This design was run with a modified .lib file in place of the original IHP SG13G2 PDK's. Gate delays, capacitances and power were changed (see the excerpt below), so these are not the results of the original IHP SG13G2. The PDK's .lef, .gds and wire RC files are unchanged.

<file path="src/rtl/ram_access_arbiter_pkg.sv">
// Shared types for the SRAM access arbiter: phase states and requester codes.
package ram_access_arbiter_pkg;

  // Phase FSM encoding.
  typedef enum logic [1:0] {
    ST_LOAD      = 2'd0,
    ST_RUN       = 2'd1,
    ST_HALT_WAIT = 2'd2,
    ST_HALTED    = 2'd3
  } state_e;

  // Requester codes, also reported on rd_owner.
  typedef enum logic [1:0] {
    OWN_FLASH = 2'd0,
    OWN_CPU   = 2'd1,
    OWN_DIAG  = 2'd2
  } owner_e;

  // Width of the halt settle counter.
  localparam int SETTLE_W = 4;

endpackage

</file>
<file path="src/rtl/ram_access_arbiter_if.sv">
// Bus bundle between the three requesters, the arbiter and the SRAM.
// slave = arbiter side, master = requester/SRAM side.
interface ram_access_arbiter_if #(
  parameter int ADDR_W = 16,
  parameter int DATA_W = 8
);
  logic              load_done;
  logic              halt_req;
  logic              halted;
  logic              rdy;

  logic              flash_req;
  logic              flash_we;
  logic [ADDR_W-1:0] flash_addr;
  logic [DATA_W-1:0] flash_wdata;
  logic              flash_ack;

  logic              cpu_req;
  logic              cpu_we;
  logic [ADDR_W-1:0] cpu_addr;
  logic [DATA_W-1:0] cpu_wdata;
  logic              cpu_ack;

  logic              diag_req;
  logic              diag_we;
  logic [ADDR_W-1:0] diag_addr;
  logic [DATA_W-1:0] diag_wdata;
  logic              diag_ack;

  logic              rd_valid;
  logic [1:0]        rd_owner;
  logic [DATA_W-1:0] rd_data;

  logic [ADDR_W-1:0] ram_addr;
  logic [DATA_W-1:0] ram_wdata;
  logic              ram_cs;
  logic              ram_we;
  logic [DATA_W-1:0] ram_rdata;

  modport slave (
    input  load_done, halt_req,
    input  flash_req, flash_we, flash_addr, flash_wdata,
    input  cpu_req, cpu_we, cpu_addr, cpu_wdata,
    input  diag_req, diag_we, diag_addr, diag_wdata,
    input  ram_rdata,
    output halted, rdy, flash_ack, cpu_ack, diag_ack,
    output rd_valid, rd_owner, rd_data,
    output ram_addr, ram_wdata, ram_cs, ram_we
  );

  modport master (
    output load_done, halt_req,
    output flash_req, flash_we, flash_addr, flash_wdata,
    output cpu_req, cpu_we, cpu_addr, cpu_wdata,
    output diag_req, diag_we, diag_addr, diag_wdata,
    output ram_rdata,
    input  halted, rdy, flash_ack, cpu_ack, diag_ack,
    input  rd_valid, rd_owner, rd_data,
    input  ram_addr, ram_wdata, ram_cs, ram_we
  );
endinterface

</file>
<file path="src/rtl/ram_arb_mux.sv">
// SRAM command mux: steers the granted requester's address, data and
// write enable onto the SRAM. Drives zeros when nothing is selected.
module ram_arb_mux
  import ram_access_arbiter_pkg::*;
#(
  parameter int ADDR_W = 16,
  parameter int DATA_W = 8
) (
  input  owner_e            owner,
  input  logic              cs,
  input  logic              flash_we,
  input  logic [ADDR_W-1:0] flash_addr,
  input  logic [DATA_W-1:0] flash_wdata,
  input  logic              cpu_we,
  input  logic [ADDR_W-1:0] cpu_addr,
  input  logic [DATA_W-1:0] cpu_wdata,
  input  logic              diag_we,
  input  logic [ADDR_W-1:0] diag_addr,
  input  logic [DATA_W-1:0] diag_wdata,
  output logic [ADDR_W-1:0] ram_addr,
  output logic [DATA_W-1:0] ram_wdata,
  output logic              ram_we
);

  // Select the owner's command fields when an access is issued.
  always_comb begin
    // NOTE: every output gets a default first so no path leaves it unassigned (no latch).
    ram_addr  = '0;
    ram_wdata = '0;
    ram_we    = 1'b0;
    if (cs) begin
      case (owner)
        OWN_FLASH: begin
          ram_addr  = flash_addr;
          ram_wdata = flash_wdata;
          ram_we    = flash_we;
        end
        OWN_CPU: begin
          ram_addr  = cpu_addr;
          ram_wdata = cpu_wdata;
          ram_we    = cpu_we;
        end
        OWN_DIAG: begin
          ram_addr  = diag_addr;
          ram_wdata = diag_wdata;
          ram_we    = diag_we;
        end
        default: begin
          ram_addr  = '0;
          ram_wdata = '0;
          ram_we    = 1'b0;
        end
      endcase
    end
  end

endmodule

</file>
<file path="src/rtl/ram_access_arbiter.sv">
// Shares the single-port SRAM between the flash loader (boot), the CPU (run)
// and the diagnostics port (while the CPU is halted). A phase FSM decides
// which single requester may be granted; the halt settle counter delays
// handing the RAM to diagnostics until the CPU has been idle long enough.
module ram_access_arbiter #(
  parameter int ADDR_W      = 16,
  parameter int DATA_W      = 8,
  parameter int HALT_SETTLE = 4
) (
  input logic                  clk,
  input logic                  rst,
  ram_access_arbiter_if.slave  bus
);
  import ram_access_arbiter_pkg::*;

  localparam logic [SETTLE_W-1:0] SETTLE_INIT = SETTLE_W'(HALT_SETTLE);

  state_e              state;
  logic                loaded;
  logic                halted_q;
  logic [SETTLE_W-1:0] settle_cnt;

  logic                flash_ack;
  logic                cpu_ack;
  logic                diag_ack;
  logic                any_ack;
  owner_e              owner;

  logic [ADDR_W-1:0]   ram_addr;
  logic [DATA_W-1:0]   ram_wdata;
  logic                ram_we;
  logic                read_issue;

  logic                rd_valid_q;
  owner_e              rd_owner_q;
  logic [DATA_W-1:0]   rd_hold;

  // Grant: only the phase's owner can be acked, so at most one ack per cycle.
  // Nothing is granted while reset is asserted.
  always_comb begin
    flash_ack = 1'b0;
    cpu_ack   = 1'b0;
    diag_ack  = 1'b0;
    if (!rst) begin
      case (state)
        ST_LOAD:                flash_ack = bus.flash_req;
        ST_RUN, ST_HALT_WAIT:   cpu_ack   = bus.cpu_req;
        ST_HALTED:              diag_ack  = bus.diag_req;
        default: ;
      endcase
    end
  end

  // Owner code of the access issued this cycle.
  always_comb begin
    owner = OWN_FLASH;
    if (cpu_ack)       owner = OWN_CPU;
    else if (diag_ack) owner = OWN_DIAG;
  end

  assign any_ack    = flash_ack | cpu_ack | diag_ack;
  assign read_issue = any_ack & ~ram_we;

  ram_arb_mux #(
    .ADDR_W (ADDR_W),
    .DATA_W (DATA_W)
  ) u_mux (
    .owner       (owner),
    .cs          (any_ack),
    .flash_we    (bus.flash_we),
    .flash_addr  (bus.flash_addr),
    .flash_wdata (bus.flash_wdata),
    .cpu_we      (bus.cpu_we),
    .cpu_addr    (bus.cpu_addr),
    .cpu_wdata   (bus.cpu_wdata),
    .diag_we     (bus.diag_we),
    .diag_addr   (bus.diag_addr),
    .diag_wdata  (bus.diag_wdata),
    .ram_addr    (ram_addr),
    .ram_wdata   (ram_wdata),
    .ram_we      (ram_we)
  );

  // Phase FSM with the halt settle counter and the registered halted flag.
  always_ff @(posedge clk) begin
    // NOTE: sequential state uses non-blocking assignments so every register samples pre-edge values.
    if (rst) begin
      state      <= ST_LOAD;
      loaded     <= 1'b0;
      halted_q   <= 1'b0;
      settle_cnt <= '0;
    end else begin
      case (state)
        ST_LOAD: begin
          // load_done is only looked at here, which makes it sticky.
          if (bus.load_done) begin
            loaded <= 1'b1;
            state  <= ST_RUN;
          end
        end
        ST_RUN: begin
          if (bus.halt_req) begin
            settle_cnt <= SETTLE_INIT;
            state      <= ST_HALT_WAIT;
          end
        end
        ST_HALT_WAIT: begin
          if (!bus.halt_req) begin
            settle_cnt <= '0;
            state      <= ST_RUN;
          end else if (cpu_ack) begin
            settle_cnt <= SETTLE_INIT;
          end else if (settle_cnt <= SETTLE_W'(1)) begin
            // Last idle cycle of the settle window: hand the RAM to diagnostics.
            settle_cnt <= '0;
            halted_q   <= 1'b1;
            state      <= ST_HALTED;
          end else begin
            settle_cnt <= settle_cnt - SETTLE_W'(1);
          end
        end
        ST_HALTED: begin
          if (!bus.halt_req) begin
            halted_q <= 1'b0;
            state    <= ST_RUN;
          end
        end
        default: state <= ST_LOAD;
      endcase
    end
  end

  // Read return tracking: flag and owner one cycle after a read issue;
  // the data word is held once the SRAM has presented it.
  always_ff @(posedge clk) begin
    if (rst) begin
      rd_valid_q <= 1'b0;
      rd_owner_q <= OWN_FLASH;
      rd_hold    <= '0;
    end else begin
      rd_valid_q <= read_issue;
      if (read_issue) rd_owner_q <= owner;
      if (rd_valid_q) rd_hold    <= bus.ram_rdata;
    end
  end

  // The SRAM presents read data in the cycle after issue, which is the
  // rd_valid cycle, so rd_data shows it directly then and the held copy after.
  assign bus.rd_data   = rd_valid_q ? bus.ram_rdata : rd_hold;
  assign bus.rd_valid  = rd_valid_q;
  assign bus.rd_owner  = rd_owner_q;

  assign bus.flash_ack = flash_ack;
  assign bus.cpu_ack   = cpu_ack;
  assign bus.diag_ack  = diag_ack;

  assign bus.ram_cs    = any_ack;
  assign bus.ram_we    = ram_we;
  assign bus.ram_addr  = ram_addr;
  assign bus.ram_wdata = ram_wdata;

  assign bus.halted    = halted_q;
  assign bus.rdy       = !rst && !halted_q && loaded && !bus.halt_req;

endmodule

</file>
<file path="src/flat_wrapper.sv">
// flat-port wrapper written by rule: the top's interface ports become plain ports
module ram_access_arbiter_flat import ram_access_arbiter_pkg::*;
#(
  parameter int ADDR_W      = 16,
  parameter int DATA_W      = 8,
  parameter int HALT_SETTLE = 4
)
  (clk, rst, bus_load_done, bus_halt_req, bus_flash_req, bus_flash_we, bus_flash_addr, bus_flash_wdata, bus_cpu_req, bus_cpu_we, bus_cpu_addr, bus_cpu_wdata, bus_diag_req, bus_diag_we, bus_diag_addr, bus_diag_wdata, bus_ram_rdata, bus_halted, bus_rdy, bus_flash_ack, bus_cpu_ack, bus_diag_ack, bus_rd_valid, bus_rd_owner, bus_rd_data, bus_ram_addr, bus_ram_wdata, bus_ram_cs, bus_ram_we);
  ram_access_arbiter_if #(.ADDR_W(ADDR_W), .DATA_W(DATA_W)) bus_i ();
  input logic clk;
  input logic rst;
  input wire logic [$bits(bus_i.load_done)-1:0] bus_load_done;
  input wire logic [$bits(bus_i.halt_req)-1:0] bus_halt_req;
  input wire logic [$bits(bus_i.flash_req)-1:0] bus_flash_req;
  input wire logic [$bits(bus_i.flash_we)-1:0] bus_flash_we;
  input wire logic [$bits(bus_i.flash_addr)-1:0] bus_flash_addr;
  input wire logic [$bits(bus_i.flash_wdata)-1:0] bus_flash_wdata;
  input wire logic [$bits(bus_i.cpu_req)-1:0] bus_cpu_req;
  input wire logic [$bits(bus_i.cpu_we)-1:0] bus_cpu_we;
  input wire logic [$bits(bus_i.cpu_addr)-1:0] bus_cpu_addr;
  input wire logic [$bits(bus_i.cpu_wdata)-1:0] bus_cpu_wdata;
  input wire logic [$bits(bus_i.diag_req)-1:0] bus_diag_req;
  input wire logic [$bits(bus_i.diag_we)-1:0] bus_diag_we;
  input wire logic [$bits(bus_i.diag_addr)-1:0] bus_diag_addr;
  input wire logic [$bits(bus_i.diag_wdata)-1:0] bus_diag_wdata;
  input wire logic [$bits(bus_i.ram_rdata)-1:0] bus_ram_rdata;
  output wire logic [$bits(bus_i.halted)-1:0] bus_halted;
  output wire logic [$bits(bus_i.rdy)-1:0] bus_rdy;
  output wire logic [$bits(bus_i.flash_ack)-1:0] bus_flash_ack;
  output wire logic [$bits(bus_i.cpu_ack)-1:0] bus_cpu_ack;
  output wire logic [$bits(bus_i.diag_ack)-1:0] bus_diag_ack;
  output wire logic [$bits(bus_i.rd_valid)-1:0] bus_rd_valid;
  output wire logic [$bits(bus_i.rd_owner)-1:0] bus_rd_owner;
  output wire logic [$bits(bus_i.rd_data)-1:0] bus_rd_data;
  output wire logic [$bits(bus_i.ram_addr)-1:0] bus_ram_addr;
  output wire logic [$bits(bus_i.ram_wdata)-1:0] bus_ram_wdata;
  output wire logic [$bits(bus_i.ram_cs)-1:0] bus_ram_cs;
  output wire logic [$bits(bus_i.ram_we)-1:0] bus_ram_we;
  assign bus_i.load_done = bus_load_done;
  assign bus_i.halt_req = bus_halt_req;
  assign bus_i.flash_req = bus_flash_req;
  assign bus_i.flash_we = bus_flash_we;
  assign bus_i.flash_addr = bus_flash_addr;
  assign bus_i.flash_wdata = bus_flash_wdata;
  assign bus_i.cpu_req = bus_cpu_req;
  assign bus_i.cpu_we = bus_cpu_we;
  assign bus_i.cpu_addr = bus_cpu_addr;
  assign bus_i.cpu_wdata = bus_cpu_wdata;
  assign bus_i.diag_req = bus_diag_req;
  assign bus_i.diag_we = bus_diag_we;
  assign bus_i.diag_addr = bus_diag_addr;
  assign bus_i.diag_wdata = bus_diag_wdata;
  assign bus_i.ram_rdata = bus_ram_rdata;
  assign bus_halted = bus_i.halted;
  assign bus_rdy = bus_i.rdy;
  assign bus_flash_ack = bus_i.flash_ack;
  assign bus_cpu_ack = bus_i.cpu_ack;
  assign bus_diag_ack = bus_i.diag_ack;
  assign bus_rd_valid = bus_i.rd_valid;
  assign bus_rd_owner = bus_i.rd_owner;
  assign bus_rd_data = bus_i.rd_data;
  assign bus_ram_addr = bus_i.ram_addr;
  assign bus_ram_wdata = bus_i.ram_wdata;
  assign bus_ram_cs = bus_i.ram_cs;
  assign bus_ram_we = bus_i.ram_we;
  ram_access_arbiter #(.ADDR_W(ADDR_W), .DATA_W(DATA_W), .HALT_SETTLE(HALT_SETTLE)) u_core (.clk(clk), .rst(rst), .bus(bus_i));
endmodule
</file>
<file path="config.mk">
export PLATFORM = ihp-sg13g2
export DESIGN_NAME = ram_access_arbiter_flat
export DESIGN_NICKNAME = d
export VERILOG_FILES = /design/src/rtl/ram_access_arbiter_pkg.sv /design/src/rtl/ram_access_arbiter_if.sv /design/src/rtl/ram_arb_mux.sv /design/src/rtl/ram_access_arbiter.sv /design/src/flat_wrapper.sv
export SDC_FILE = /design/constraint.sdc
export NUM_CORES = 1
export LEC_CHECK = 0
export BUFFER_PORTS_ARGS = -buffer_cell sg13g2_buf_2
export CAP_MARGIN = 20
export CORE_MARGIN = 20
export CORE_UTILIZATION = 43
export DETAILED_ROUTE_END_ITERATION = 8
export LIB_FILES = /design/modified/sg13g2_stdcell_typ_1p20V_25C.lib
export PLACE_DENSITY = 0.83
export SYNTH_ARGS = -nofsm -noshare
export SYNTH_HDL_FRONTEND = slang
export SYNTH_SLANG_ARGS = --single-unit
</file>
<file path="constraint.sdc">
create_clock -name clk -period 1.6 [get_ports clk]
set_clock_uncertainty 0.1 [all_clocks]
set_input_delay 0.24 -clock clk [delete_from_list [all_inputs] [get_ports clk]]
set_output_delay 0.24 -clock clk [all_outputs]
set_load 0.01 [all_outputs]
</file>
<file path="ihp-sg13g2_excerpts/config.mk">
# Excerpt of ihp-sg13g2/config.mk
# A value set with ?= is a default, which the design's own settings replace.
export DONT_USE_CELLS += \
sg13g2_lgcp_1 \
sg13g2_sighold \
sg13g2_slgcp_1 \
sg13g2_dfrbp_2
export IO_PLACER_V ?= Metal2
export IO_PLACER_H ?= Metal3
export MIN_ROUTING_LAYER    ?= Metal2
export MAX_ROUTING_LAYER    ?= Metal5
</file>
<file path="ihp-sg13g2_excerpts/tech.lef">
# Excerpt of ihp-sg13g2/lef/sg13g2_tech.lef
LAYER Metal1
  TYPE ROUTING ;
  DIRECTION HORIZONTAL ;
  PITCH 0.42 ;
  WIDTH 0.16 ;
END Metal1
LAYER Metal2
  TYPE ROUTING ;
  DIRECTION VERTICAL ;
  PITCH 0.48 ;
  WIDTH 0.20 ;
END Metal2
LAYER Metal3
  TYPE ROUTING ;
  DIRECTION HORIZONTAL ;
  PITCH 0.42 ;
  WIDTH 0.20 ;
END Metal3
LAYER Metal4
  TYPE ROUTING ;
  DIRECTION VERTICAL ;
  PITCH 0.48 ;
  WIDTH 0.20 ;
END Metal4
LAYER Metal5
  TYPE ROUTING ;
  DIRECTION HORIZONTAL ;
  PITCH 0.42 ;
  WIDTH 0.20 ;
END Metal5
# Excerpt of ihp-sg13g2/lef/sg13g2_stdcell.lef
SITE CoreSite
  CLASS CORE ;
  SIZE 0.48 BY 3.78 ;
END CoreSite
</file>
<file path="ihp-sg13g2_excerpts/setRC.tcl">
# Excerpt of ihp-sg13g2/setRC.tcl
# kohm/um and pF/um, for estimates until the routed wires are extracted.
set_layer_rc -layer Metal2 -resistance 2.53519E-03 -capacitance 1.69121E-04
set_layer_rc -layer Metal3 -resistance 1.54329E-03 -capacitance 1.82832E-04
set_layer_rc -layer Metal4 -resistance 6.31424E-04 -capacitance 1.66454E-04
set_layer_rc -layer Metal5 -resistance 6.84051E-04 -capacitance 8.57431E-05
set_wire_rc -signal -resistance 2.07259E-03 -capacitance 1.73072E-04
set_wire_rc -clock -resistance 2.48603E-03 -capacitance 1.44812E-04
</file>
<file path="ihp-sg13g2_excerpts/modified/cells.lib">
/* modified .lib: these are not the original PDK's values */
/* An excerpt, not the whole library; the values are the modified ones that the flow read. Cells:
   for some kinds of gate, the type with the most total area after synthesis of the first run. It
   also covers part of the worst setup path after synthesis of the first run. Some of that path's
   arcs have their delay table, with only the index points near the path's slews and loads. Further
   tables are examples, with their first few index points only. Other cells, attributes and tables
   are omitted. */
/* /design/modified/sg13g2_stdcell_typ_1p20V_25C.lib (modified) */
library (sg13g2_stdcell_typ_1p20V_25C) {
  delay_model : table_lookup;
  capacitive_load_unit (1,pf);
  leakage_power_unit : "1pW";
  time_unit : "1ns";
  voltage_unit : "1V";
  input_threshold_pct_fall : 50;
  input_threshold_pct_rise : 50;
  nom_voltage : 1.2;
  output_threshold_pct_fall : 50;
  output_threshold_pct_rise : 50;
  slew_lower_threshold_pct_fall : 20;
  slew_lower_threshold_pct_rise : 20;
  slew_upper_threshold_pct_fall : 80;
  slew_upper_threshold_pct_rise : 80;
  power_lut_template (POWER_7x7ds1) {
    variable_1 : input_transition_time;
    variable_2 : total_output_net_capacitance;
  }
  lu_table_template (TIMING_DELAY_7x7ds1) {
    variable_1 : input_net_transition;
    variable_2 : total_output_net_capacitance;
  }
  power_lut_template (passive_POWER_7x1ds1) {
    variable_1 : input_transition_time;
  }
  cell (sg13g2_a21oi_1) {
    area : 9.072;
    cell_leakage_power : 51.5147;
    pin (Y) {
      direction : "output";
      function : "!((A1*A2)+B1)";
      timing () {
        related_pin : "A2";
        timing_sense : negative_unate;
        timing_type : combinational;
        cell_rise (TIMING_DELAY_7x7ds1) {
          index_1 ("0.0186, 0.0966, 0.174");
          index_2 ("0.001, 0.0234, 0.039");
          values ( \
            "0.0527477, 0.178993, 0.265726", \
            "0.0797995, 0.210852, 0.29772", \
            "0.0961306, 0.237577, 0.325282" \
          );
        }
      }
      internal_power () {
        related_pin : "B1";
        rise_power (POWER_7x7ds1) {
          index_1 ("0.0186, 0.0966");
          index_2 ("0.001, 0.0234, 0.039");
          values ( \
            "0.00189611, 0.00227442, 0.00223953", \
            "0.00184585, 0.00206401, 0.00210462" \
          );
        }
      }
    }
    pin (A1) {
      direction : "input";
      capacitance : 0.00415921;
      rise_capacitance : 0.00412057;
      fall_capacitance : 0.00419785;
    }
    pin (A2) {
      direction : "input";
      capacitance : 0.0042083;
      rise_capacitance : 0.00427223;
      fall_capacitance : 0.00414436;
    }
    pin (B1) {
      direction : "input";
      capacitance : 0.00397204;
      rise_capacitance : 0.00406934;
      fall_capacitance : 0.00387475;
    }
  }
  cell (sg13g2_a21oi_2) {
    area : 14.5152;
    pin (Y) {
      direction : "output";
      function : "!((A1*A2)+B1)";
      timing () {
        related_pin : "A2";
        timing_sense : negative_unate;
        timing_type : combinational;
        cell_fall (TIMING_DELAY_7x7ds1) {
          index_1 ("0.0186, 0.0966, 0.174");
          index_2 ("0.001, 0.0468");
          values ( \
            "0.0390961, 0.132408", \
            "0.0659525, 0.1683", \
            "0.0831711, 0.199277" \
          );
        }
      }
    }
    pin (A1) {
      direction : "input";
      capacitance : 0.008022;
      rise_capacitance : 0.00794619;
      fall_capacitance : 0.00809778;
    }
    pin (A2) {
      direction : "input";
      capacitance : 0.00839079;
      rise_capacitance : 0.00851648;
      fall_capacitance : 0.0082651;
    }
    pin (B1) {
      direction : "input";
      capacitance : 0.00778335;
      rise_capacitance : 0.00797868;
      fall_capacitance : 0.00758801;
    }
  }
  cell (sg13g2_and2_1) {
    area : 9.072;
    cell_leakage_power : 63.3006;
    pin (X) {
      direction : "output";
      function : "(A*B)";
      timing () {
        related_pin : "A";
        timing_sense : positive_unate;
        timing_type : combinational;
        cell_rise (TIMING_DELAY_7x7ds1) {
          index_1 ("0.0186, 0.0966");
          index_2 ("0.001, 0.0234");
          values ( \
            "0.106739, 0.217482", \
            "0.158564, 0.270874" \
          );
        }
      }
    }
    pin (A) {
      direction : "input";
      capacitance : 0.00305107;
      rise_capacitance : 0.00305324;
      fall_capacitance : 0.00304889;
    }
    pin (B) {
      direction : "input";
      capacitance : 0.00304334;
      rise_capacitance : 0.0031074;
      fall_capacitance : 0.00297929;
    }
  }
  cell (sg13g2_buf_2) {
    area : 9.072;
    cell_leakage_power : 67.1716;
    pin (X) {
      direction : "output";
      function : "A";
    }
    pin (A) {
      direction : "input";
      capacitance : 0.00392889;
      rise_capacitance : 0.0039945;
      fall_capacitance : 0.00386328;
    }
  }
  cell (sg13g2_buf_8) {
    area : 23.5872;
    pin (X) {
      direction : "output";
      function : "A";
      timing () {
        related_pin : "A";
        timing_sense : positive_unate;
        timing_type : combinational;
        cell_rise (TIMING_DELAY_7x7ds1) {
          index_1 ("0.174, 0.3294");
          index_2 ("0.001, 0.1872, 0.312");
          values ( \
            "0.114728, 0.188428, 0.230744", \
            "0.149229, 0.227258, 0.269231" \
          );
        }
      }
    }
    pin (A) {
      direction : "input";
      capacitance : 0.0128487;
      rise_capacitance : 0.0130633;
      fall_capacitance : 0.0126341;
    }
  }
  cell (sg13g2_dfrbpq_1) {
    area : 48.9888;
    cell_leakage_power : 280.784;
    pin (Q) {
      direction : "output";
      function : "IQ";
      timing () {
        related_pin : "CLK";
        timing_sense : non_unate;
        timing_type : rising_edge;
        cell_rise (TIMING_DELAY_7x7ds1) {
          index_1 ("0.0186, 0.0966, 0.174");
          index_2 ("0.0234, 0.039, 0.0648, 0.108");
          values ( \
            "0.201616, 0.241034, 0.306435, 0.415218", \
            "0.236329, 0.275852, 0.340928, 0.449783", \
            "0.259578, 0.299091, 0.364157, 0.472978" \
          );
        }
      }
    }
    pin (CLK) {
      direction : "input";
      capacitance : 0.00407143;
      rise_capacitance : 0.00436494;
      fall_capacitance : 0.00372899;
      internal_power () {
        rise_power (passive_POWER_7x1ds1) {
          index_1 ("0.0186, 0.0966, 0.174");
          values ( \
            "0.0125934, 0.012153, 0.0121831" \
          );
        }
      }
    }
    pin (D) {
      direction : "input";
      capacitance : 0.00208684;
      rise_capacitance : 0.00207201;
      fall_capacitance : 0.00210169;
    }
    pin (RESET_B) {
      direction : "input";
      capacitance : 0.00747739;
      rise_capacitance : 0.00749199;
      fall_capacitance : 0.00746522;
    }
    ff (IQ,IQN) {
      clear : "RESET_B'";
      clocked_on : "CLK";
      next_state : "D";
    }
  }
  cell (sg13g2_inv_1) {
    area : 5.4432;
    cell_leakage_power : 50.4026;
    pin (Y) {
      direction : "output";
      function : "!(A)";
      timing () {
        related_pin : "A";
        timing_sense : negative_unate;
        timing_type : combinational;
        cell_rise (TIMING_DELAY_7x7ds1) {
          index_1 ("0.0186, 0.0966");
          index_2 ("0.001, 0.0234, 0.039");
          values ( \
            "0.0310527, 0.128194, 0.193487", \
            "0.0601484, 0.192342, 0.260236" \
          );
        }
      }
    }
    pin (A) {
      direction : "input";
      capacitance : 0.00389973;
      rise_capacitance : 0.00397011;
      fall_capacitance : 0.00382937;
    }
  }
  cell (sg13g2_mux2_1) {
    area : 18.144;
    cell_leakage_power : 115.779;
    pin (X) {
      direction : "output";
      function : "(!S*A0)+(S*A1)";
      timing () {
        related_pin : "A0";
        timing_sense : positive_unate;
        timing_type : combinational;
        cell_rise (TIMING_DELAY_7x7ds1) {
          index_1 ("0.0186, 0.0966, 0.174");
          index_2 ("0.001, 0.0234, 0.039");
          values ( \
            "0.114311, 0.216491, 0.280719", \
            "0.165695, 0.268357, 0.332724", \
            "0.200662, 0.304616, 0.36919" \
          );
        }
      }
    }
    pin (A0) {
      direction : "input";
      capacitance : 0.00350349;
      rise_capacitance : 0.00355699;
      fall_capacitance : 0.00344998;
    }
    pin (A1) {
      direction : "input";
      capacitance : 0.00363461;
      rise_capacitance : 0.00368789;
      fall_capacitance : 0.00358132;
    }
    pin (S) {
      direction : "input";
      capacitance : 0.00636339;
      rise_capacitance : 0.0064217;
      fall_capacitance : 0.00630508;
    }
  }
  cell (sg13g2_nand2_2) {
    area : 10.8864;
    cell_leakage_power : 128.476;
    pin (Y) {
      direction : "output";
      function : "!(A*B)";
      timing () {
        related_pin : "B";
        timing_sense : negative_unate;
        timing_type : combinational;
        cell_fall (TIMING_DELAY_7x7ds1) {
          index_1 ("0.0186, 0.0966");
          index_2 ("0.001, 0.0468");
          values ( \
            "0.0372292, 0.147835", \
            "0.0636646, 0.18887" \
          );
        }
      }
      internal_power () {
        related_pin : "B";
        rise_power (POWER_7x7ds1) {
          index_1 ("0.0186, 0.0966, 0.174");
          index_2 ("0.001, 0.0468");
          values ( \
            "0.00360734, 0.00391916", \
            "0.00334411, 0.00366241", \
            "0.00359508, 0.00359174" \
          );
        }
      }
    }
    pin (A) {
      direction : "input";
      capacitance : 0.0062067;
      rise_capacitance : 0.00630948;
      fall_capacitance : 0.00610392;
    }
    pin (B) {
      direction : "input";
      capacitance : 0.00634157;
      rise_capacitance : 0.00660706;
      fall_capacitance : 0.00607608;
    }
  }
  cell (sg13g2_nand2b_1) {
    area : 9.072;
    pin (Y) {
      direction : "output";
      function : "!(!A_N*B)";
      timing () {
        related_pin : "A_N";
        timing_sense : positive_unate;
        timing_type : combinational;
        cell_rise (TIMING_DELAY_7x7ds1) {
          index_1 ("0.0966, 0.174");
          index_2 ("0.001, 0.0234, 0.039");
          values ( \
            "0.0948396, 0.168148, 0.216664", \
            "0.118187, 0.192167, 0.240606" \
          );
        }
      }
    }
    pin (A_N) {
      direction : "input";
      capacitance : 0.00248882;
      rise_capacitance : 0.00252203;
      fall_capacitance : 0.00245561;
    }
    pin (B) {
      direction : "input";
      capacitance : 0.00335816;
      rise_capacitance : 0.00348952;
      fall_capacitance : 0.00322681;
    }
  }
  cell (sg13g2_nor2_2) {
    area : 10.8864;
    pin (Y) {
      direction : "output";
      function : "!(A+B)";
      timing () {
        related_pin : "B";
        timing_sense : negative_unate;
        timing_type : combinational;
        cell_rise (TIMING_DELAY_7x7ds1) {
          index_1 ("0.0186, 0.0966, 0.174");
          index_2 ("0.039, 0.0648");
          values ( \
            "0.198616, 0.301073", \
            "0.246497, 0.349672", \
            "0.291022, 0.397038" \
          );
        }
      }
    }
    pin (A) {
      direction : "input";
      capacitance : 0.00847285;
      rise_capacitance : 0.0084061;
      fall_capacitance : 0.0085396;
    }
    pin (B) {
      direction : "input";
      capacitance : 0.00818231;
      rise_capacitance : 0.00839664;
      fall_capacitance : 0.00796796;
    }
  }
  cell (sg13g2_nor2b_1) {
    area : 9.072;
    cell_leakage_power : 56.0109;
    pin (Y) {
      direction : "output";
      function : "!(A+!B_N)";
    }
    pin (A) {
      direction : "input";
      capacitance : 0.00426828;
      rise_capacitance : 0.00437617;
      fall_capacitance : 0.00416039;
    }
    pin (B_N) {
      direction : "input";
      capacitance : 0.00330826;
      rise_capacitance : 0.00335235;
      fall_capacitance : 0.00326418;
    }
  }
  cell (sg13g2_o21ai_1) {
    area : 9.072;
    cell_leakage_power : 67.1192;
    pin (Y) {
      direction : "output";
      function : "!((A1+A2)*B1)";
      timing () {
        related_pin : "A1";
        timing_sense : negative_unate;
        timing_type : combinational;
        cell_rise (TIMING_DELAY_7x7ds1) {
          index_1 ("0.0186, 0.0966");
          index_2 ("0.001, 0.0234");
          values ( \
            "0.062831, 0.210209", \
            "0.0896274, 0.24067" \
          );
        }
      }
    }
    pin (A1) {
      direction : "input";
      capacitance : 0.00343898;
      rise_capacitance : 0.00353346;
      fall_capacitance : 0.0033445;
    }
    pin (A2) {
      direction : "input";
      capacitance : 0.00340741;
      rise_capacitance : 0.00359809;
      fall_capacitance : 0.00321673;
    }
    pin (B1) {
      direction : "input";
      capacitance : 0.00327382;
      rise_capacitance : 0.00336561;
      fall_capacitance : 0.00318203;
    }
  }
  cell (sg13g2_or3_1) {
    area : 12.7008;
    cell_leakage_power : 54.8653;
    pin (X) {
      direction : "output";
      function : "(A+B+C)";
      timing () {
        related_pin : "A";
        timing_sense : positive_unate;
        timing_type : combinational;
        cell_rise (TIMING_DELAY_7x7ds1) {
          index_1 ("0.0186, 0.0966, 0.174");
          index_2 ("0.001, 0.0234, 0.039");
          values ( \
            "0.0774677, 0.158636, 0.211088", \
            "0.12653, 0.208172, 0.260576", \
            "0.159887, 0.242839, 0.295198" \
          );
        }
      }
    }
    pin (A) {
      direction : "input";
      capacitance : 0.00306119;
      rise_capacitance : 0.00307368;
      fall_capacitance : 0.00304872;
    }
    pin (B) {
      direction : "input";
      capacitance : 0.0029826;
      rise_capacitance : 0.00302597;
      fall_capacitance : 0.00293924;
    }
    pin (C) {
      direction : "input";
      capacitance : 0.00283563;
      rise_capacitance : 0.00294928;
      fall_capacitance : 0.002722;
    }
  }
  cell (sg13g2_tiehi) {
    area : 7.2576;
    cell_leakage_power : 43.5496;
    pin (L_HI) {
      direction : "output";
      function : "1";
    }
  }
}
</file>
(results with the modified .lib)
# --- Yosys cells after proc, flatten, opt, wreduce, memory -nomap -nowiden ---
# Cells that the tools add are included.
totals:
  ff_bits: 19
  in_bits: 90
  output_inout_bits: 42
op_classes:
  add_sub_neg: 1
  order_cmp: 1
  n_eq_ne: 13
  n_mux: 32
  bitwise: 4
  reduce_logical: 15
op_table:
  columns: ["op", "n"]
  rows:
  - ["16-bit case mux with 3 select lines", 1]
  - ["8-bit case mux with 3 select lines", 1]
  - ["16-bit 2-to-1 mux", 1]
  - ["2-bit 2-to-1 mux", 8]
  - ["4-bit 2-to-1 mux", 4]
  - ["8-bit 2-to-1 mux", 2]
  - ["1-bit 2-to-1 mux", 11]
  - ["2-bit != test, second input constant", 5]
  - ["5-bit AND reduction", 2]
  - ["2-bit case mux with 4 select lines", 1]
  - ["4-bit case mux with 2 select lines", 1]
  - ["2-bit == test, second input constant", 3]
  - ["2-bit by 1-bit == test with 1-bit output, second input constant", 2]
  - ["4-bit by 1-bit less-or-equal comparator with 1-bit output, second input constant", 1]
  - ["2-bit zero test", 2]
  - ["2-bit AND reduction", 2]
  - ["2-bit nonzero test", 2]
  - ["4-bit by 1-bit subtractor with 4-bit output, second input constant", 1]
  - ["1-bit logical AND", 3]
  - ["1-bit zero test", 3]
  - ["3-bit by 2-bit != test with 1-bit output, second input constant", 1]
  - ["3-bit != test, second input constant", 1]
  - ["1-bit case mux with 3 select lines", 1]
  - ["2-bit by 1-bit != test with 1-bit output, second input constant", 1]
  - ["other kinds (5)", 6]

# --- Depth between registers and ports, before layout ---
# Gate-level depths: netlist of the first run.
depth:
  ltp_word: 10
  depth_mapped: 7

# --- Hierarchy ---
# Synthesis of the first run repeated with hierarchy kept, for this count alone.
hier_totals:
  cells_unflattened: 212
  hier_area_um2: 3402.0
modules_own_cells:
  columns: ["module", "n_inst", "cells_per_inst", "area_per_inst_um2", "seq_area_each_um2"]
  rows:
  - ["ram_access_arbiter", 1, 101, 1783.5, 930.8]
  - ["ram_arb_mux", 1, 111, 1618.4, 0.0]

# --- Worst setup path before layout of the first run ---
# Ideal clock, no wire load.
synth_timing:
  path_type: "reg2out"
  from: "reg u_core.state[1]"
  to: "out bus_ram_addr[10]"
  arrival_time_ps: 1068
  t_required_ps: 1260
  path_slack_ps: 192
  stages_incl_launch_ff: 7
  n_path_buf: 1
  path_cell_list: "dfrbpq_1 > nand2b_1 > a21oi_2 > nor2_2 > buf_8 > nand2_2 > a21oi_1"
synth_via:
  elab_chain_len: 8
synth_rtl:
  columns: ["element", "line_no", "text"]
  rows:
  - ["from (decl)", "ram_access_arbiter.sv:18", "state_e state;"]
  - ["from (signal assigned)", "ram_access_arbiter.sv:88", "state <= ST_LOAD;"]
  - ["from (signal assigned)", "ram_access_arbiter.sv:98", "state <= ST_RUN;"]
  - ["from (signal assigned)", "ram_access_arbiter.sv:104", "state <= ST_HALT_WAIT;"]
  - ["2-bit by 1-bit == test with 1-bit output or 2-bit == test (tied branches)", "ram_access_arbiter.sv:45", "case (state)"]
  - ["2-bit OR reduction or 1-bit 2-to-1 mux (tied branches)", "ram_access_arbiter.sv:45", null]
  - ["1-bit 2-to-1 mux, on equally long branches", "ram_access_arbiter.sv:45, ram_access_arbiter.sv:44", null]
  - ["1-bit 2-to-1 mux or 2-bit 2-to-1 mux (tied branches)", "ram_access_arbiter.sv:44, ram_access_arbiter.sv:58", null]
  - ["2-bit 2-to-1 mux", "ram_access_arbiter.sv:57", "if (cpu_ack) owner = OWN_CPU;"]
  - ["2-bit == test (tied with other cells)", "ram_arb_mux.sv:32", "case (owner)"]
  - ["16-bit case mux with 3 select lines", "ram_arb_mux.sv:32", null]
  - ["16-bit 2-to-1 mux *", "ram_arb_mux.sv:31", "if (cs) begin"]
  - ["to (decl)", "flat_wrapper.sv:35", "output wire logic [$bits(bus_i.ram_addr)-1:0] bus_ram_addr;"]
# Mark *: on every way between the ends. The rest lies on a longest branch, timed or not.

# --- Worst setup path after layout of the first run ---
layout_timing:
  from: "reg u_core.state[0]"
  to: "out bus_ram_addr[9]"
# The elaborated chain is that of the path after synthesis.

# --- The excerpt's cells in the synthesized netlist of the first run ---
synth_cells_by_type:
  columns: ["cell", "n", "area_um2"]
  rows:
  - ["dfrbpq_1", 19, 930.8]
  - ["a21oi_1", 34, 308.4]
  - ["nand2_2", 21, 228.6]
  - ["mux2_1", 8, 145.2]
  - ["o21ai_1", 10, 90.7]
  - ["nor2b_1", 8, 72.6]
  - ["buf_2", 6, 54.4]
  - ["inv_1", 10, 54.4]
  - ["nand2b_1", 6, 54.4]
  - ["buf_8", 2, 47.2]
  - ["and2_1", 3, 27.2]
  - ["a21oi_2", 1, 14.5]
  - ["or3_1", 1, 12.7]
  - ["nor2_2", 1, 10.9]
  - ["tiehi", 1, 7.3]
  - ["other types (11)", 67, 661.3]
  - ["all cells", 198, 2720.7]

# --- Slew, load and delay along the worst setup path after synthesis of the first run ---
# Ideal clock, no wire load.
synth_launch:
  path_type: "reg2out"
  launch_clk_at_ns: 0.0000
synth_arcs:
  columns: ["cell", "arc", "edge_in_out", "in_slew_ns", "output_load_pF", "arc_delay_ns"]
  rows:
  - ["dfrbpq_1", "CLK -> Q", "rise -> rise", 0.0000, 0.0424, 0.2413]
  - ["nand2b_1", "A_N -> Y", "rise -> rise", 0.1630, 0.0085, 0.1397]
  - ["a21oi_2", "A2 -> Y", "rise -> fall", 0.0630, 0.0220, 0.0996]
  - ["nor2_2", "B -> Y", "fall -> rise", 0.0851, 0.0439, 0.2590]
  - ["buf_8", "A -> X", "rise -> rise", 0.2715, 0.0661, 0.1631]
  - ["nand2_2", "B -> Y", "rise -> fall", 0.0537, 0.0041, 0.0572]
  - ["a21oi_1", "A2 -> Y", "fall -> rise", 0.0317, 0.0100, 0.1083]
synth_path_end:
  arrival_time_ns: 1.0682
  t_required_ns: 1.2600
  path_slack_ns: 0.1918

(results with the modified .lib)
==> results of run 1 <==
## synth_stat cells (6+ instances only)
master,count,area [um^2]
nand2_2,21,229
a22oi_1,25,271
nor2b_1,8,72.6
buf_2,6,54.4
nand2_1,8,58.1
o21ai_1,10,90.7
buf_1,7,50.8
mux2_1,8,145
nor2_1,7,50.8
dfrbpq_1,19,931
a21oi_1,34,308
nand2b_1,6,54.4
inv_1,10,54.4
## layout make-up
| type | count | area, um^2 | share of cell area (%) |
|---|---|---|---|
| clock buffer | 6 | 81.6 | 1.84 |
| inverter | 10 | 54.4 | 1.23 |
| timing repair buffer | 168 | 1590 | 35.9 |
| sequential | 19 | 934 | 21.1 |
| multi-input combinational | 153 | 1630 | 36.8 |
| tie | 19 | 138 | 3.11 |
## what timing repair did
item	CTS	global route
endpoints found under the setup margin	27	26
gates resized for setup	28	5
pin swaps	15	9
setup buffers	6	3
hold buffers	0	0
cloned	0	0
## per-stage QoR
step	util (%)	instance area [um^2]	hold WS, ps
3_5_place_dp	68.9	4130	189
6_report	74.0	4430	112
2_1_floorplan	-	2850	172
5_1_grt	74.0	4430	99.6
3_3_place_gp	68.9	4130	185
4_1_cts	73.3	4390	104
## registers in the layout, indices dropped and copies added, names as in the netlist
register,flops
u_core.bus.rd_valid,1
u_core.state,2
u_core.bus.rd_owner,2
u_core.bus.halted,1
u_core.rd_hold,8
u_core.settle_cnt,4
u_core.loaded,1
## report_power, final
part	internal, mW	switching, mW	total (mW)
Combinational	0.149	0.189	0.338
Clock	0.106	0.136	0.242
Sequential	0.765	0.00960	0.775
Total	1.02	0.335	1.36
## how the worst max path moves through the flow
| stage | end | depth (start not counted) | slack (ps) | start |
|---|---|---|---|---|
| 6_report | bus_ram_addr[9] | 8 | -60 | u_core.state[0]$_SDFFE_PP0P_ |
| 5_1_grt | bus_ram_addr[9] | 8 | -120 | u_core.state[0]$_SDFFE_PP0P_ |
| 3_3_place_gp | bus_ram_addr[9] | 8 | 10 | bus_diag_req |
| 3_5_place_dp | bus_ram_wdata[2] | 8 | -20 | bus_diag_req |
| 4_1_cts | bus_ram_addr[6] | 8 | -40 | u_core.state[0]$_SDFFE_PP0P_ |
| 2_1_floorplan | bus_ram_addr[10] | 6 | 190 | u_core.state[1]$_SDFFE_PP0P_ |
## layer usage
metal   GRT usage (%)  routed length [um]  vias to the layer above
Metal2           28.5                6240                      892
Metal3           10.2                3070                       75
Metal5              0                   0                        -
Metal1              -                   -                     1057
Metal4              0                 409                        0
## kinds of logic (layout without fill, tap and decap cells)
| family | Yosys count | in the layout | synth area share [%] |
|---|---|---|---|
| and+or+nand+nor | 72 | 72 | 25.8 |
| AOI/OAI and AO/OA | 73 | 73 | 26.8 |
| other | 1 | 19 | 0.267 |
| muxes | 8 | 8 | 5.34 |
| buffers and inverters | 25 | 184 | 7.60 |
| DFF | 19 | 19 | 34.2 |
## critical path, cell delays in order (launching register included)
cell      delay [ps]
dfrbpq_2         200
nand2_2           80
nor3_2           210
nor2_2           200
buf_2            130
buf_8             90
nand2_2           40
a21oi_2           60
buf_2            100
==> results.md, run 1 <==
* Outcome: finished, violations left
* Violated checks: negative setup slack
* Most frequent cells in the layout: buf_2, a22oi_1, a21oi_1
* Drt first pass iters at 4
* Critical Path RT at 1260 ps
* Die Wd at 120 um
* Area of the die at 0.0143 mm^2
* Chip height at 120 um
* Max Slew Vio Count at 0
* Pre-CTS setup slack at -18.4 ps
* Vias at 2024
* WL final at 9720 um
* ANT nets after route at 0
* Critical path class: reg2out
* Mapped Area at 0.00272 mm^2
* Vias/cell at 5.40
* # diodes at 0
* Clk sinks at 19
* Slew headroom at 89.7%
* Clk Latency, worst-skew pair at 200 ps
* Fmax at 604 MHz
* Max clock buf depth at 2
* Hold path depth at 2
* Initial DRC count at 149
* Hold crit path type: in2reg
* Inst Count DP at 360
* Post-Layout Cell Count at 375
* Fraction of layout cells with a size suffix above 1 at 50.7%
* RR Endpoint: u_core.bus.rd_owner[1]$_SDFFE_PP0P_
* Crit path time final at 1660 ps
* DRC violations left at 0
* FF-to-FF path depth at 8
* Peak supply drop at 2.76 mV
* Initial antenna violation count at 0
* CTS Buf Count at 5
* Final hold violation count at 0
* First-pass GRT wire length at 13800 um
* Root Driver: buf_4
* Launching point of the worst reg2reg path: u_core.state[1]$_SDFFE_PP0P_
* Largest net degree at the start of global routing at 9
* Core area at 0.00599 mm^2
* Netlist cell types at 26
* CTS H-tree lvls at 2
* I/O Buffers at 131
* Least-Margin Pin Slew at 259 ps
* Final Power at 1.36 mW
* GP Congestion at 0.565
* Starting Density at 45.5%
* GRT Total Usage at 9.06%
* Hold Crit Start: rst
* Worst setup SP type: register
* Ys flop type: dfrbpq_1
* Hold endpoint: u_core.settle_cnt[2]$_SDFFE_PP0P_
* Core Rows at 20
* Sequential cell area fraction in the yosys report at 34.2%
* Crit path DAT at 1320 ps
* RSZ-0062 raised after global routing: true
* Final nets at 466
* Post-Syn Instances at 198
* Mean post-synth cell area at 13.7 um^2
* WL/cell at 25.9 um
* Setup-failing EPs final at 19
* CTS tree: built
* DP Wirelength at 8140 um
* Yosys reg bits at 19
* Total of max-cap violations at 0
* Clock Pin Slew Worst Setup and Hold Paths at 50 ps
* Yosys warns at 1
* P&R area growth vs syn at 62.7%
* Setup crit end kind: output port
* Setup slack, reg-to-reg at 280 ps
* Sum of negative setup slack at -476 ps
* Grt total ovfl at 0
* PD cells at 306 mW/mm^2
* Max-fanout violation count at 0
* Leak at 76.0 nW
* Most common cell after layout, fill and taps aside: buf_2
* Vias in the first global route at 1928
* Worst-path fanout max at 8
* Final cycle utilization of the critical path at 104%
* # fillers at 307
* IO Count at 132
* Tapcells at 0
* Setup ws final at -56.5 ps
No activity file was read; power rests on OpenSTA's default activity.
==> run 2: changes to the inputs <==
ABC_AREA = 1   (was unset)
PLACE_DENSITY = 0.81   (was 0.83)
(results with the modified .lib)
==> results.md, run 2 <==
* Total of max-cap violations at 0
* Largest area contributor in the netlist: dfrbpq_1
* Worst setup SP type: register
* Max reg flops at 8
* Violated checks: negative setup slack
* Most numerous cell in the Yosys netlist: nand2_1
* Vias in the first global route at 2002
* Clk Latency, worst-skew pair at 190 ps
* Sum of negative setup slack at -468 ps
* Worst-path fanout max at 5
* Peak supply drop at 4.42 mV
* Most frequent cells in the layout: buf_2, nand2_1, nand2_2
* Post-Layout Cell Count at 400
* Final hold violation count at 0
* Core area at 0.00617 mm^2
* Post-Syn Instances at 213
* Crit path time final at 1630 ps
* RSZ-0062 raised after global routing: true
* Root Driver: buf_4
* Largest net degree at the start of global routing at 9
* Yosys warns at 1
* Cells taking the most area after synthesis: dfrbpq_1, a21oi_2, nand2_1
* DRC violations left at 0
* Crit path DAT at 1290 ps
* WL/cell at 23.9 um
* Post-synth top area share at 32.3%
* Grt total ovfl at 0
* DP Wirelength at 8050 um
* Chip height at 122 um
* Least-Margin Pin Slew at 270 ps
* PD cells at 308 mW/mm^2
* Leak at 79.0 nW
* WL final at 9560 um
* Setup crit end kind: output port
* Vias at 2074
* Top reg by flops: u_core.rd_hold
* Mapped Area at 0.00288 mm^2
* IO Count at 132
* Core Rows at 20
* Area of the die at 0.0148 mm^2
* Final nets at 491
* Yosys reg bits at 19
* Slew headroom at 89.2%
* Initial antenna violation count at 0
* Regs by FF count: u_core.rd_hold: 8 flops, u_core.settle_cnt: 4 flops
* Netlist cell types at 27
* I/O Buffers at 131
* Fmax at 613 MHz
* Critical Path RT at 1260 ps
* Die Wd at 122 um
* ANT nets after route at 0
* First-pass GRT wire length at 13400 um
* Initial DRC count at 119
* GP Congestion at 0.534
* GRT Total Usage at 8.43%
* Clock Pin Slew Worst Setup and Hold Paths at 40 ps
* Mean post-synth cell area at 13.5 um^2
* Max Slew Vio Count at 0
* Max-fanout violation count at 0
* Most common cell after layout, fill and taps aside: buf_2
* CTS Hold Bufs at 0
* Starting Density at 46.7%
* Vias/cell at 5.19
* Tapcells at 0
* Drt first pass iters at 4
* # fillers at 316
* Ys flop type: dfrbpq_1
* Max clock buf depth at 2
* Synth cell count leaders: nand2_1, a22oi_1, nand2_2, a21oi_1, a21oi_2
* CTS H-tree lvls at 2
* Setup ws final at -31.6 ps
* Inst Count DP at 375
* Hold crit path type: in2reg
* CTS tree: built
* Critical path class: reg2out
* Setup-failing EPs final at 23
* Final cycle utilization of the critical path at 102%
* Fraction of layout cells with a size suffix above 1 at 53.3%
* Multi-input logic area at 0.00163 mm^2
* Outcome: finished, violations left
* CTS Buf Count at 5
* Clk sinks at 19
* # diodes at 0
* Register area at 934 um^2
* Sequential cell area fraction in the yosys report at 32.3%
* P&R area growth vs syn at 61.2%
[run 2: area by class of cell]
class                      count  share of cell area, %
clock buffer                   6                   1.76
inverter                      19                   3.09
multi-input combinational    163                   35.1
sequential                    19                   20.1
tie                           19                   2.97
timing repair buffer         174                   37.0
[run 2: final timing paths]
path	from	cells after the start	slack, ps	endpoint
max reg2reg	u_core.state[1]$_SDFFE_PP0P_	11	180	u_core.bus.rd_owner[1]$_SDFFE_PP0P_
min reg2reg	u_core.bus.rd_owner[0]$_SDFFE_PP0P_	2	200	u_core.bus.rd_owner[0]$_SDFFE_PP0P_
max	u_core.state[1]$_SDFFE_PP0P_	8	-30	bus_ram_we
min	bus_ram_rdata[1]	3	150	u_core.rd_hold[1]$_SDFF_PP0_
[run 2: logic make-up (layout without fill, tap and decap cells)]
family,after synthesis,count (layout),synth area share (%)
AOI/OAI and AO/OA,77,77,29.9
xor gates and xnor gates,1,1,0.504
buffers and inverters,30,199,11.1
DFF,19,19,32.3
other,1,19,0.252
and+or+nand+nor,85,85,25.9
[run 2: power breakdown]
group / switching (mW) / internal (mW)
Clock: 0.137 / 0.106
Combinational: 0.231 / 0.165
Sequential: 0.0146 / 0.775
Total: 0.382 / 1.05
[run 2: what timing repair did]
action,CTS,global route
setup buffers,14,6
setup endpoints to repair,25,25
pin swaps,4,7
gates resized for setup,14,2
[run 2: layer usage]
| metal | up-vias | track usage [%] | wire [um] |
|---|---|---|---|
| Metal1 | 1103 | - | - |
| Metal2 | 906 | 24.0 | 5660 |
| Metal3 | 65 | 11.1 | 3340 |
| Metal4 | 0 | 0.228 | 559 |
| Metal5 | - | 0 | 0 |
[run 2: worst max-delay path: stages (launching register included)]
cell and delay, ps:
dfrbpq_2 220, nand2_2 120, buf_1 100, buf_1 70
buf_1 70, nor3_1 170, a21oi_1 100, a21oi_1 130
buf_2 110
[run 2: stage by stage]
stage / area [um^2] / util, % / hold slack (ps) / setup slack (ps) / total power, mW
after detailed placement: 4330 / 70.1 / 191 / -77.6 / 1.17
after floorplan: 3010 / - / 174 / 153 / 1.00
final: 4640 / 75.3 / 146 / -31.6 / 1.43
after CTS: 4580 / 74.3 / 139 / -4.34 / 1.43
after global routing: 4640 / 75.3 / 146 / -136 / 1.49
after global placement: 4330 / 70.1 / 189 / -43.3 / 1.16
==> run 3: changes to the inputs <==
SKIP_LAST_GASP = 1   (was unset)
(results with the modified .lib)
==> results.md, run 3 (synthesized netlist as in run 2, its figures left out) <==
* Critical path class: reg2out
* Tapcells at 0
* Crit path time final at 1630 ps
* Max reg flops at 8
* Initial antenna violation count at 0
* Largest net degree at the start of global routing at 9
* Root Driver: buf_4
* Top reg by flops: u_core.rd_hold
* Critical Path RT at 1260 ps
* Violated checks: negative setup slack
* Core Rows at 20
* ANT nets after route at 0
* Hold crit path type: in2reg
* Multi-input logic area at 0.00163 mm^2
* Post-Layout Cell Count at 400
* Fraction of layout cells with a size suffix above 1 at 53.3%
* GP Congestion at 0.534
* Slew headroom at 89.2%
* # diodes at 0
* Die Wd at 122 um
* Clk Latency, worst-skew pair at 190 ps
* Starting Density at 46.7%
* Sum of negative setup slack at -444 ps
* Inst Count DP at 375
* Worst setup SP type: register
* Final cycle utilization of the critical path at 102%
* RSZ-0062 raised after global routing: true
* Cell Area, Placed at 0.00433 mm^2
* CTS Buf Count at 5
* Area of the die at 0.0148 mm^2
* Most frequent cells in the layout: buf_2, nand2_1, nand2_2
* PD cells at 309 mW/mm^2
* CTS tree: built
* Worst-path fanout max at 8
* Max-fanout violation count at 0
* # fillers at 318
* Clock Pin Slew Worst Setup and Hold Paths at 50 ps
* Vias at 2060
* Final nets at 491
* Fmax at 614 MHz
* Outcome: finished, violations left
* Most common cell after layout, fill and taps aside: buf_2
* Least-Margin Pin Slew at 270 ps
* Initial DRC count at 116
* Setup crit end kind: output port
* Drt first pass iters at 4
* I/O Buffers at 131
* WL final at 9530 um
* Leak at 79.6 nW
* DRC violations left at 0
* Max Slew Vio Count at 0
* Total of max-cap violations at 0
* Register area at 934 um^2
* Setup-failing EPs final at 23
* Crit path DAT at 1290 ps
* Max clock buf depth at 2
* Pre-CTS setup slack at -77.6 ps
* Core area at 0.00617 mm^2
* IO Count at 132
* Peak supply drop at 4.42 mV
* First-pass GRT wire length at 13400 um
* Grt total ovfl at 0
* Regs by FF count: u_core.rd_hold: 8 flops, u_core.settle_cnt: 4 flops
* CTS H-tree lvls at 2
* Setup ws final at -27.7 ps
* Chip height at 122 um
* Final Cell Area at 0.00462 mm^2
* P&R area growth vs syn at 60.5%
* Vias/cell at 5.15
* WL/cell at 23.8 um
* Vias in the first global route at 2002
* Clk sinks at 19
* DP Wirelength at 8050 um
* Final hold violation count at 0
* GRT Total Usage at 8.43%
## run 3: cell count changes in the layout (fill, tap and decap cells not counted)
cell	change
buf_16	-1
buf_8	+1
## run 3: cell type report
cell class	count	share of cell area [%]
timing repair buffer	174	36.7
tie	19	2.98
sequential	19	20.2
multi-input combinational	163	35.2
inverter	19	3.10
clock buffer	6	1.77
## run 3: path summary, 6_finish.rpt
path	from	cells after the start	slack, ps	to
setup / recovery	u_core.state[1]$_SDFFE_PP0P_	10	-30	bus_ram_addr[15]
hold / removal	bus_ram_rdata[1]	3	150	u_core.rd_hold[1]$_SDFF_PP0_
setup reg to reg	u_core.state[1]$_SDFFE_PP0P_	11	180	u_core.bus.rd_owner[1]$_SDFFE_PP0P_
hold reg to reg	u_core.bus.rd_owner[0]$_SDFFE_PP0P_	2	200	u_core.bus.rd_owner[0]$_SDFFE_PP0P_
## run 3: critical path: stages, from the launching register on
cell and delay (ps):
dfrbpq_2 210, inv_2 60, nand2_2 80, nand2_1 60
nand2b_1 100, nand3_1 90, buf_2 140, inv_8 80
buf_4 100, a21oi_1 70, buf_2 100
## run 3: what timing repair did
| item | 4_1_cts | 5_1_grt |
|---|---|---|
| pin swaps | 4 | 7 |
| gates resized for setup | 14 | 1 |
| cloned | 0 | 0 |
| setup buffers | 14 | 6 |
| endpoints found under the setup margin | 25 | 25 |
| hold endpoints to repair | 0 | 0 |
| hold buffers | 0 | 0 |
## run 3: routing by layer
layer   wire, um  GRT usage (%)
Metal2      5630           24.0
Metal5         0              0
Metal4       589          0.228
Metal3      3310           11.1
## run 3: power by group
part	internal, mW	switching [mW]
combinational	0.165	0.231
sequential	0.775	0.0145
clock	0.106	0.137
## run 3: per-stage QoR
step	hold slack, ps	power (mW)	utilization, %
after global routing	146	1.49	74.9
after global placement	189	1.16	70.1
after floorplan	174	1.00	-
final	146	1.43	74.9
after CTS	139	1.43	74.3
after detailed placement	191	1.17	70.1
